File: src/rtl/xor_lfsr_scrambler_pkg.sv
// Shared constants for the multiplicative LFSR scrambler: PRBS tap masks, default seed, mode encoding.
// Optional SCRAMBLER_PARITY_EN (see top) adds a registered parity bit on the output stream.
package xor_lfsr_scrambler_pkg;

  localparam logic [6:0]  PRBS7_TAPS   = 7'b110_0000;   // x^7 + x^6 + 1
  localparam logic [14:0] PRBS15_TAPS  = 15'h6000;      // x^15 + x^14 + 1
  localparam logic [22:0] PRBS23_TAPS  = 23'h42_0000;   // x^23 + x^18 + 1
  localparam logic [6:0]  DEFAULT_SEED = 7'h7F;

  typedef enum logic {
    MODE_SCRAMBLE   = 1'b0,
    MODE_DESCRAMBLE = 1'b1
  } mode_e;

endpackage

File: src/rtl/xor_lfsr_scrambler_if.sv
// Valid/ready word stream; parity rides along only when SCRAMBLER_PARITY_EN is defined.
interface xor_lfsr_scrambler_if #(
  parameter int WIDTH = 8
);
  logic             valid;
  logic             ready;
  logic [WIDTH-1:0] data;
`ifdef SCRAMBLER_PARITY_EN
  logic             parity;
`endif

  modport master (
    output valid,
    output data,
`ifdef SCRAMBLER_PARITY_EN
    output parity,
`endif
    input  ready
  );

  modport slave (
    input  valid,
    input  data,
    output ready
  );
endinterface

File: src/rtl/xor_lfsr_scrambler_bit_step.sv
// One combinational LFSR bit stage; the top chains WIDTH of these per clock.
module xor_lfsr_scrambler_bit_step
  import xor_lfsr_scrambler_pkg::*;
#(
  parameter int                  LFSR_LEN = 7,
  parameter logic [LFSR_LEN-1:0] TAPS     = PRBS7_TAPS
) (
  input  logic [LFSR_LEN-1:0] s,
  input  logic                in_bit,
  input  mode_e               mode,
  output logic                o_bit,
  output logic [LFSR_LEN-1:0] s_next
);
  logic fb;

  assign fb    = ^(s & TAPS);
  assign o_bit = in_bit ^ fb;
  // Descrambler shifts in the line bit, which is what makes it self-synchronising.
  assign s_next = {s[LFSR_LEN-2:0], (mode == MODE_DESCRAMBLE) ? in_bit : o_bit};
endmodule

File: src/rtl/xor_lfsr_scrambler.sv
// Multiplicative LFSR scrambler/descrambler, WIDTH bits per accepted word, one registered output stage.
// Define SCRAMBLER_PARITY_EN to add out_m.parity (XOR of the output word, registered with it).
module xor_lfsr_scrambler
  import xor_lfsr_scrambler_pkg::*;
#(
  parameter int                  WIDTH    = 8,
  parameter int                  LFSR_LEN = 7,
  parameter logic [LFSR_LEN-1:0] TAPS     = PRBS7_TAPS,
  parameter logic [LFSR_LEN-1:0] SEED     = DEFAULT_SEED
) (
  input  logic                   clk,
  input  logic                   rst,
  input  logic                   mode,
  input  logic                   seed_load,
  xor_lfsr_scrambler_if.slave    in_s,
  xor_lfsr_scrambler_if.master   out_m
);
  logic [LFSR_LEN-1:0] s_q;
  logic [LFSR_LEN-1:0] s_chain [WIDTH+1];
  logic [WIDTH-1:0]    o_word;
  logic [WIDTH-1:0]    data_q;
  logic                valid_q;
  logic                in_rdy;
  logic                accept;

  assign in_rdy     = !valid_q || out_m.ready;
  assign in_s.ready = in_rdy;
  assign accept     = in_s.valid && in_rdy;

  // A coincident seed_load restarts this very word from SEED.
  assign s_chain[0] = seed_load ? SEED : s_q;

  for (genvar i = 0; i < WIDTH; i++) begin : g_bit
    xor_lfsr_scrambler_bit_step #(
      .LFSR_LEN (LFSR_LEN),
      .TAPS     (TAPS)
    ) u_step (
      .s      (s_chain[i]),
      .in_bit (in_s.data[i]),
      .mode   (mode_e'(mode)),
      .o_bit  (o_word[i]),
      .s_next (s_chain[i+1])
    );
  end

`ifdef SCRAMBLER_PARITY_EN
  logic parity_q;
  assign out_m.parity = parity_q;
`endif

  always_ff @(posedge clk) begin
    if (rst) begin
      s_q     <= SEED;
      valid_q <= 1'b0;
      data_q  <= '0;
`ifdef SCRAMBLER_PARITY_EN
      parity_q <= 1'b0;
`endif
    end else if (accept) begin
      s_q     <= s_chain[WIDTH];
      valid_q <= 1'b1;
      data_q  <= o_word;
`ifdef SCRAMBLER_PARITY_EN
      parity_q <= ^o_word;
`endif
    end else begin
      if (seed_load)   s_q     <= SEED;
      if (out_m.ready) valid_q <= 1'b0;
    end
  end

  assign out_m.valid = valid_q;
  assign out_m.data  = data_q;
endmodule

File: src/flat_wrapper.sv
// flat-port wrapper written by rule: the top's interface ports become plain ports
module xor_lfsr_scrambler_flat import xor_lfsr_scrambler_pkg::*;
#(
  parameter int                  WIDTH    = 8,
  parameter int                  LFSR_LEN = 7,
  parameter logic [LFSR_LEN-1:0] TAPS     = PRBS7_TAPS,
  parameter logic [LFSR_LEN-1:0] SEED     = DEFAULT_SEED
)
  (clk, rst, mode, seed_load, in_s_valid, in_s_data, in_s_ready, out_m_valid, out_m_data, out_m_ready);
  xor_lfsr_scrambler_if #(.WIDTH(WIDTH)) in_s_i ();
  xor_lfsr_scrambler_if #(.WIDTH(WIDTH)) out_m_i ();
  input  logic clk;
  input  logic rst;
  input  logic mode;
  input  logic seed_load;
  input wire logic [$bits(in_s_i.valid)-1:0] in_s_valid;
  input wire logic [$bits(in_s_i.data)-1:0] in_s_data;
  output wire logic [$bits(in_s_i.ready)-1:0] in_s_ready;
  output wire logic [$bits(out_m_i.valid)-1:0] out_m_valid;
  output wire logic [$bits(out_m_i.data)-1:0] out_m_data;
  input wire logic [$bits(out_m_i.ready)-1:0] out_m_ready;
  assign in_s_i.valid = in_s_valid;
  assign in_s_i.data = in_s_data;
  assign in_s_ready = in_s_i.ready;
  assign out_m_valid = out_m_i.valid;
  assign out_m_data = out_m_i.data;
  assign out_m_i.ready = out_m_ready;
  xor_lfsr_scrambler #(.WIDTH(WIDTH), .LFSR_LEN(LFSR_LEN), .TAPS(TAPS), .SEED(SEED)) u_core (.clk(clk), .rst(rst), .mode(mode), .seed_load(seed_load), .in_s(in_s_i), .out_m(out_m_i));
endmodule
File: config.mk
export PLATFORM = asap7
export DESIGN_NAME = xor_lfsr_scrambler_flat
export DESIGN_NICKNAME = d
export VERILOG_FILES = /design/src/rtl/xor_lfsr_scrambler_pkg.sv /design/src/rtl/xor_lfsr_scrambler_if.sv /design/src/rtl/xor_lfsr_scrambler_bit_step.sv /design/src/rtl/xor_lfsr_scrambler.sv /design/src/flat_wrapper.sv
export SDC_FILE = /design/constraint.sdc
export NUM_CORES = 1
export LEC_CHECK = 0
export ABC_AREA = 1
export BUFFER_PORTS_ARGS = -buffer_cell BUFx2_ASAP7_75t_R
export CORE_MARGIN = 1.5
export CORE_UTILIZATION = 55
export CORNER = BC
export CTS_CLUSTER_DIAMETER = 50
export DETAILED_ROUTE_END_ITERATION = 6
export PLACE_DENSITY = 0.8
export SLEW_MARGIN = 40
export SYNTH_ARGS = -nofsm -noshare
export SYNTH_HDL_FRONTEND = slang
export SYNTH_SLANG_ARGS = --single-unit
File: constraint.sdc
# times in ps, capacitances in fF
create_clock -name clk -period 200 [get_ports clk]
set_input_delay 20 -clock clk [delete_from_list [all_inputs] [get_ports clk]]
set_output_delay 20 -clock clk [all_outputs]
set_load 1 [all_outputs]
==> impl_metrics.ini, run 1 <==
[final_layout]
areaGrowthSynthToFinish_pct = 18.6
antennaDiodeCount = 0
nets = 170
drive_gt1_frac = 0.381
fin_util = 0.696

[setup_path]
endpoint_kind = flop
required_ps = 227
critical_path.max_stage_delay_ps = 54
arrival_ps = 213
crit_path_frequent_cell = XOR2x1
crit_fanout = 4
start_kind = flop
critPathKind = reg2reg
crit_chain = NAND2x2, XOR2x1, XOR2x1, AOI21x1, XOR2x1, AO21x1, NAND2x1
crit_slowest_cell = DFFHQNx1

[floorplanning]
rows = 19
coreArea_um2 = 27.7
die_area_um2 = 71.2
start_util = 0.587
die_y_um = 8.44
pin_count = 24
fp.dieW_um = 8.44

[placed_design]
gp_congestion = 0.475
place_ws_ps = 10.8
dp_hpwl_um = 231
numPortBuffers = 23

[power]
p_leak_nw = 10.9
power_frac_comb = 0.340
seqPwrFrac = 0.431
p_switching_w = 0.000104
irDropWorstVdd_mv = 7.35
p_total_w = 0.000322
p_int_w = 0.000218
clockPowerShare = 0.228
p_sw_frac = 0.323
power_density_mw_per_mm2 = 16700

[timing]
relSlewSlack = 0.819
setup_viol = 0
fin_crit_ps = 186
tns_ps = 0
rsz0062_at_grt = no
skew_ps = 3.00
setup_slack_ps = 14.3
hold_violations = 0
finalMaxSlewViolations = 0
tightest_slew_ps = 57.9
fmax_ghz = 5.38
fin_crit_sh = 0.929

[cts]
postCtsResizedCells = 0
clk_latency_ps = 33
cts_tree = done
root_buffer = BUFx2
clock_tree.buffer_depth = 2
cts.sinks = 16
path_clk_slew_ps = 23
numCtsBuffers = 3
cts_setup_buffers = 0
cts_hold_buffers = 0
htree_levels = 1

[grt]
track_usage = 0.0531
grt_max_degree = 16
grt_pass1_vias = 1127
grt_pass1_wl_um = 489
grt_overflow = 0

[yosys]
synth-seq-area-share = 0.287
yosys_warnings = 1
synth.most_common_cell = INVx1
syn-num-nets = 144
synth_area_leader_cell = DFFHQNx1
synthFlopType = DFFHQNx1
syn_area_per_cell_um2 = 0.125
synth_area_um2 = 16.3
ys_seq_elements = 16
ys_top_cells_by_area = DFFHQNx1, AOI21x1, AO21x1
synthCells = 130
yosysUniqueCellTypes = 19
postSynth.asyncResetShare = 0
yosysTopAreaCellShare = 0.287
netlist_top_cells_count = INVx1, DFFHQNx1, AOI21x1, AO21x1

[routing]
wire_per_inst_um = 1.51
first_pass_iters = 2
via_per_inst = 5.94
drtIter0Drc = 14
routed_wl_um = 291
drtAntennaViolNets = 0
vias = 1147
drc_errors = 0

[hold_path]
hp-class = in2reg

[status]
status = complete, no violations

[flow_run]
max-cap-violations = 0
## cell usage in the layout (no fill, tap or decap)
cell type	count
NAND3x1	4
AO221x1	4
AND2x2	5
AOI21x1	13
NOR2x1	4
OAI21x1	9
INVx4	1
NOR3x1	2
OA21x2	9
NAND2x1	9
BUFx4f	1
DFFHQNx1	16
XNOR2x2	4
BUFx3	3
INVx1	20
BUFx2	27
XOR2x1	3
OA211x2	1
NAND2x2	2
XOR2x2	6
AO21x1	12
## layout make-up
cell class	count	area, µm²
clock buffers	4	0.335
repair buffers	27	2.01
fillers	154	8.43
well taps	38	1.11
inverters	21	0.962
multi-input cells	87	10.2
flip-flops and latches	16	4.67
## sequential cells by signal (all words and copies together) (netlist names)
signal,count
u_core.s_q,7
u_core.out_m.valid,1
u_core.out_m.data,8
## metal layers
| layer | track usage | vias to the layer above | wire, µm |
|---|---|---|---|
| M2 | 0.117 | 608 | 111 |
| M4 | 0.0148 | 16 | 23 |
| M1 | - | 469 | - |
| M5 | 0.0192 | 0 | 14 |
| M6 | 0 | 0 | 0 |
| M3 | 0.106 | 54 | 142 |
| M7 | 0 | - | 0 |
## per-stage QoR
step / cells / instance area (µm²) / hold WS, ps
final: 193 / 19.3 / 7.06
after CTS: 192 / 19.2 / 0.158
after global routing: 193 / 19.3 / 6.91
after detailed placement: 188 / 18.9 / 37.8
after global placement: 188 / 18.9 / 37.9
after floorplan: 130 / 16.3 / 25.1
## final timing paths
path              slack, ps  depth (start not counted)            startpoint              endpoint
hold / removal            7                          3           out_m_ready    u_core.out_m.valid
setup reg to reg         14                          7         u_core.s_q[5]         u_core.s_q[1]
hold reg to reg          46                          2  u_core.out_m.data[3]  u_core.out_m.data[3]
setup / recovery         14                          7         u_core.s_q[5]         u_core.s_q[1]
## power by group through the flow
| stage | registers (W) | clock network [W] | logic (W) |
|---|---|---|---|
| after detailed placement | 0.000143 | 0 | 0.000109 |
| after global routing | 0.000139 | 0.0000773 | 0.000115 |
| after global placement | 0.000143 | 0 | 0.000109 |
| final | 0.000139 | 0.0000733 | 0.000109 |
| after floorplan | 0.000143 | 0 | 0.0000884 |
| after CTS | 0.000139 | 0.0000734 | 0.000110 |
## cells by family (layout without fill, tap and decap cells)
| group | Yosys count | count (layout) | share of synthesized area |
|---|---|---|---|
| xor+xnor | 13 | 13 | 0.131 |
| compound gates | 48 | 48 | 0.322 |
| simple gates | 26 | 26 | 0.174 |
| flops | 16 | 16 | 0.287 |
| buf+inv | 27 | 52 | 0.0861 |
## worst max-delay path: cells and delay by family (launching register included)
kind / cells / cell delay, ps
simple gates: 2 / 26
flops: 1 / 54
xor+xnor: 3 / 67
compound gates: 2 / 33
No activity file was read; power rests on OpenSTA's default activity.
==> run 2: changes to the inputs <==
Settings changed: PLACE_DENSITY 0.8 to 0.79, SYNTH_HIERARCHICAL set to 1, SYNTH_MINIMUM_KEEP_SIZE set to 0.
==> impl_metrics.ini, run 2 <==
[power]
p_sw_frac = 0.347
seqPwrFrac = 0.400
power_density_mw_per_mm2 = 16900
p_int_w = 0.000228
power_frac_comb = 0.392
clockPowerShare = 0.208
p_switching_w = 0.000121
p_leak_nw = 12.7
irDropWorstVdd_mv = 4.30
p_total_w = 0.000349

[routing]
routed_wl_um = 272
drc_errors = 0
via_per_inst = 5.13
vias = 1093
first_pass_iters = 1
wire_per_inst_um = 1.28
drtAntennaViolNets = 0
drtIter0Drc = 0

[flow_run]
max-cap-violations = 0

[floorplanning]
die_area_um2 = 84.2
rows = 22
start_util = 0.573
fp.dieW_um = 9.17
die_y_um = 9.17
pin_count = 24
coreArea_um2 = 36.6

[cts]
cts_setup_buffers = 0
htree_levels = 1
clock_tree.buffer_depth = 2
cts.sinks = 16
cts_hold_buffers = 0
path_clk_slew_ps = 21
clk_latency_ps = 33
numCtsBuffers = 3
cts_tree = done
root_buffer = BUFx2
postCtsResizedCells = 0

[timing]
hold_violations = 0
skew_ps = 2.22
tns_ps = 0
tightest_slew_ps = 89.1
rsz0062_at_grt = no
relSlewSlack = 0.722
fin_crit_ps = 193
setup_viol = 0
finalMaxSlewViolations = 0
fmax_ghz = 5.17
setup_slack_ps = 6.56
fin_crit_sh = 0.967

[yosys]
synthCells = 191
postSynth.asyncResetShare = 0
synth_area_leader_cell = DFFHQNx1
syn-num-nets = 205
syn_area_per_cell_um2 = 0.110
yosysTopAreaCellShare = 0.223
synth_area_um2 = 21.0
yosysUniqueCellTypes = 16
yosys_warnings = 41
ys_seq_elements = 16
synthFlopType = DFFHQNx1
synth-seq-area-share = 0.223
ys_top_cells_by_area = DFFHQNx1, BUFx2, AOI21x1
synth.most_common_cell = BUFx2
netlist_top_cells_count = BUFx2, INVx1, AOI21x1, DFFHQNx1, NAND2x1

[setup_path]
ff2ff_path_depth = 9
path_buf_inv = 0
worstReg2RegEnd = u_core/s_q[0]
critical_path.top_delay_family = XOR/XNOR gates
critical_path.max_stage_delay_ps = 45
reg2reg_setup_slack_ps = 7
crit_slowest_cell = DFFHQNx1
critPathKind = reg2reg
crit_chain = NAND2x2, XOR2x1, XOR2x2, AOI21x1, XOR2x1, XOR2x2, AOI21x1, NAND2x1, NAND2x2
endpoint_kind = flop
reg2reg_from = u_core/s_q[6]
required_ps = 227
arrival_ps = 220
start_kind = flop
crit_fanout = 2

[grt]
m4_usage = 0.0219
grt_pass1_vias = 1071
track_usage = 0.0425
gr-max-usage-layer = M2
grt_max_degree = 15
grt_pass1_wl_um = 462
grt_use_m2 = 0.0916
grt_overflow = 0
gr-usage-m3 = 0.0761

[hold_path]
hold-path-cell-count = 2
hp-class = in2reg
min_from = rst
hold-path-endpoint = u_core/out_m.valid

[final_layout]
final_cell_mix = INVx1, BUFx2, AOI21x1, DFFHQNx1, NAND2x1
areaGrowthSynthToFinish_pct = -1.39
final_common_cell = INVx1
largest_register_ffs = 8
fin_util = 0.565
nets = 184
drive_gt1_frac = 0.385
antennaDiodeCount = 0
stdcell_count = 213

[placed_design]
numPortBuffers = 23
placedCellCount = 209
dp_hpwl_um = 225
place_ws_ps = 3.56
gp_congestion = 0.457

[status]
status = complete, no violations
[run 2: cell count changes in the layout (fill, tap and decap cells not counted), sizes merged, moves of 7 or more]
cell,before,now
AO21,12,0
INV,21,37
NAND2,11,22
NOR2,4,16
OA21,9,0
XOR2,9,16
[run 2: area by class of cell]
type,count,area [µm²]
Clock buffer,4,0.335
Timing Repair Buffer,25,1.91
Fill cell,202,15.9
Inverter,37,1.69
Sequential cell,16,4.67
Tap cell,44,1.28
Multi-Input combinational cell,87,10.8
[run 2: layer usage]
metal / vias up / part of all wire / wire [µm]
M1: 452 / - / -
M2: 582 / 0.43 / 116
M3: 46 / 0.45 / 122
M4: 13 / 0.085 / 23
M5: 0 / 0.037 / 10
M6: 0 / 0 / 0
M7: - / 0 / 0
[run 2: cell families (layout without fill, tap and decap cells)]
family,Yosys count,after routing,synth area share
compound gates,25,25,0.139
xor+xnor,16,16,0.128
buf+inv,88,66,0.266
flops,16,16,0.223
simple gates,46,46,0.245
[run 2: worst max path at each step]
stage,slack [ps],start,cells after the start,to
finish,7,u_core/s_q[6],9,u_core/s_q[0]
global route,1,u_core/s_q[6],9,u_core/s_q[0]
CTS,7,u_core/s_q[6],9,u_core/s_q[0]
detailed placement,4,u_core/s_q[6],9,u_core/s_q[0]
global placement,8,seed_load,11,u_core/s_q[0]
floorplan,-52,u_core/s_q[6],15,u_core/s_q[0]
[run 2: worst register-to-register path, stage by stage (launching register included)]
cell and delay [ps]:
DFFHQNx1 45, NAND2x2 14, XOR2x1 18, XOR2x2 28, AOI21x1 12, XOR2x1 20
XOR2x2 22, AOI21x1 10, NAND2x1 11, NAND2x2 9
[run 2: through the flow]
stage	instance area, µm²	hold WS [ps]
2_1_floorplan	21.3	31.5
3_3_place_gp	20.3	42.1
3_5_place_dp	20.3	42.4
4_1_cts	20.7	3.85
5_1_grt	20.7	3.26
6_report	20.7	5.70
[run 2: power groups by stage]
stage	combinational [W]	sequential, W	clock [W]
5_1_grt	0.000143	0.000140	0.0000782
4_1_cts	0.000138	0.000139	0.0000742
2_1_floorplan	0.000152	0.000143	0
3_5_place_dp	0.000138	0.000144	0
3_3_place_gp	0.000136	0.000144	0
6_report	0.000137	0.000139	0.0000725
==> run 3: changes to the inputs <==
Settings changed: REMOVE_ABC_BUFFERS set to 1.
==> impl_metrics.ini, run 3 (synthesis gave the netlist of run 2 again) <==
[placed_design]
gp_congestion = 0.467
numPortBuffers = 23
dp_hpwl_um = 225
dpl_cell_area_um2 = 20.4

[routing]
vias = 1059
drtIter0Drc = 11
via_per_inst = 4.93
drc_errors = 0
routed_wl_um = 259
wl_m3_um = 133
drtAntennaViolNets = 0
wl_m2_um = 100
routed-wl-m4_um = 13
first_pass_iters = 2
wire_per_inst_um = 1.20

[setup_path]
critical_path.top_delay_family = XOR/XNOR gates
path_buf_inv = 0
critPathKind = reg2reg
crit_slowest_cell = DFFHQNx1
critical_path.max_stage_delay_ps = 39
crit_chain = NAND2x1, XOR2x1, XOR2x2, AOI21x1, XOR2x1, XOR2x2, AOI21x1, NAND2x1, NAND2x2
crit_fanout = 2
arrival_ps = 220
required_ps = 227
reg2reg_setup_slack_ps = 7
start_kind = flop
endpoint_kind = flop

[power]
seqPwrFrac = 0.400
power_frac_comb = 0.390
p_leak_nw = 12.8
power_density_mw_per_mm2 = 16800
irDropWorstVdd_mv = 4.19
clockPowerShare = 0.211
p_int_w = 0.000228
p_sw_frac = 0.345
p_switching_w = 0.000120

[timing]
tightest_slew_ps = 56.3
tns_ps = 0
fmax_ghz = 5.19
skew_ps = 2.36
finalMaxSlewViolations = 0
fin_crit_ps = 193
fin_crit_sh = 0.963
rsz0062_at_grt = no
hold_violations = 0
setup_viol = 0
relSlewSlack = 0.824

[final_layout]
nets = 186
final_common_cell = INVx1
final_cell_mix = INVx1, BUFx2, AOI21x1, DFFHQNx1, NAND2x1
areaGrowthSynthToFinish_pct = -1.25
drive_gt1_frac = 0.380
largest_register_ffs = 8
antennaDiodeCount = 0
final_area_um2 = 20.7

[grt]
grt_overflow = 0
grt_max_degree = 14
grt_pass1_wl_um = 448
track_usage = 0.0409
grt_pass1_vias = 1096

[cts]
postCtsResizedCells = 0
cts.sinks = 16
root_buffer = BUFx2
clock_tree.buffer_depth = 2
htree_levels = 1
clk_latency_ps = 33
path_clk_slew_ps = 22
cts_setup_buffers = 0
cts_tree = done
numCtsBuffers = 3
cts_hold_buffers = 0

[floorplanning]
die_y_um = 9.17
coreArea_um2 = 36.6
pin_count = 24
rows = 22
start_util = 0.573
die_area_um2 = 84.2
fp.dieW_um = 9.17

[status]
status = complete, no violations

[flow_run]
max-cap-violations = 0

[hold_path]
hp-class = in2reg
## run 3: changes by cell type in the layout (fill, tap and decap cells not counted), sizes merged
cell	delta
BUF	+2
## run 3: path summary, 6_finish.rpt
path | depth (start not counted) | to | from
setup reg to reg | 9 | u_core/s_q[0] | u_core/s_q[6]
hold reg to reg | 2 | u_core/out_m.data[6] | u_core/out_m.data[6]
setup / recovery | 9 | u_core/s_q[0] | u_core/s_q[6]
hold / removal | 2 | u_core/out_m.valid | rst
## run 3: stage by stage
step	power, W	worst slack, ps	hold WS [ps]	util	std cells
2_1_floorplan	0.000253	9.36	14.7	-	140
4_1_cts	0.000350	8.26	3.93	0.566	215
6_report	0.000347	7.45	3.71	0.566	215
3_5_place_dp	0.000280	1.39	41.2	0.557	211
3_3_place_gp	0.000278	5.05	41.2	0.557	211
5_1_grt	0.000359	2.36	3.92	0.566	215
## run 3: layer usage
metal / track usage / vias to the layer above / part of all wire
M3: 0.0888 / 44 / 0.51
M2: 0.0796 / 544 / 0.39
M6: 0 / 0 / 0
M1: - / 456 / -
M4: 0.00761 / 15 / 0.050
M5: 0.0207 / 0 / 0.050
M7: 0 / - / 0
## run 3: layout make-up
cell class                 count  area [µm²]
sequential                    16        4.67
fill                         193        15.9
inverter                      37        1.66
clock buffer                   4       0.335
timing repair buffer          27        2.03
tap                           44        1.28
multi-input combinational     87        10.7
## run 3: worst register-to-register path, stage delays in order, from the launching register on
cell and delay, ps:
DFFHQNx1 39, NAND2x1 18, XOR2x1 18, XOR2x2 27, AOI21x1 11, XOR2x1 21
XOR2x2 22, AOI21x1 10, NAND2x1 10, NAND2x2 11
## run 3: power by group through the flow
stage               Sequential [W]  Combinational (W)   Clock, W
global route              0.000139           0.000141  0.0000786
detailed placement        0.000143           0.000136          0
finish                    0.000139           0.000135  0.0000732
global placement          0.000143           0.000135          0
CTS                       0.000139           0.000137  0.0000745
floorplan                 0.000143           0.000110          0
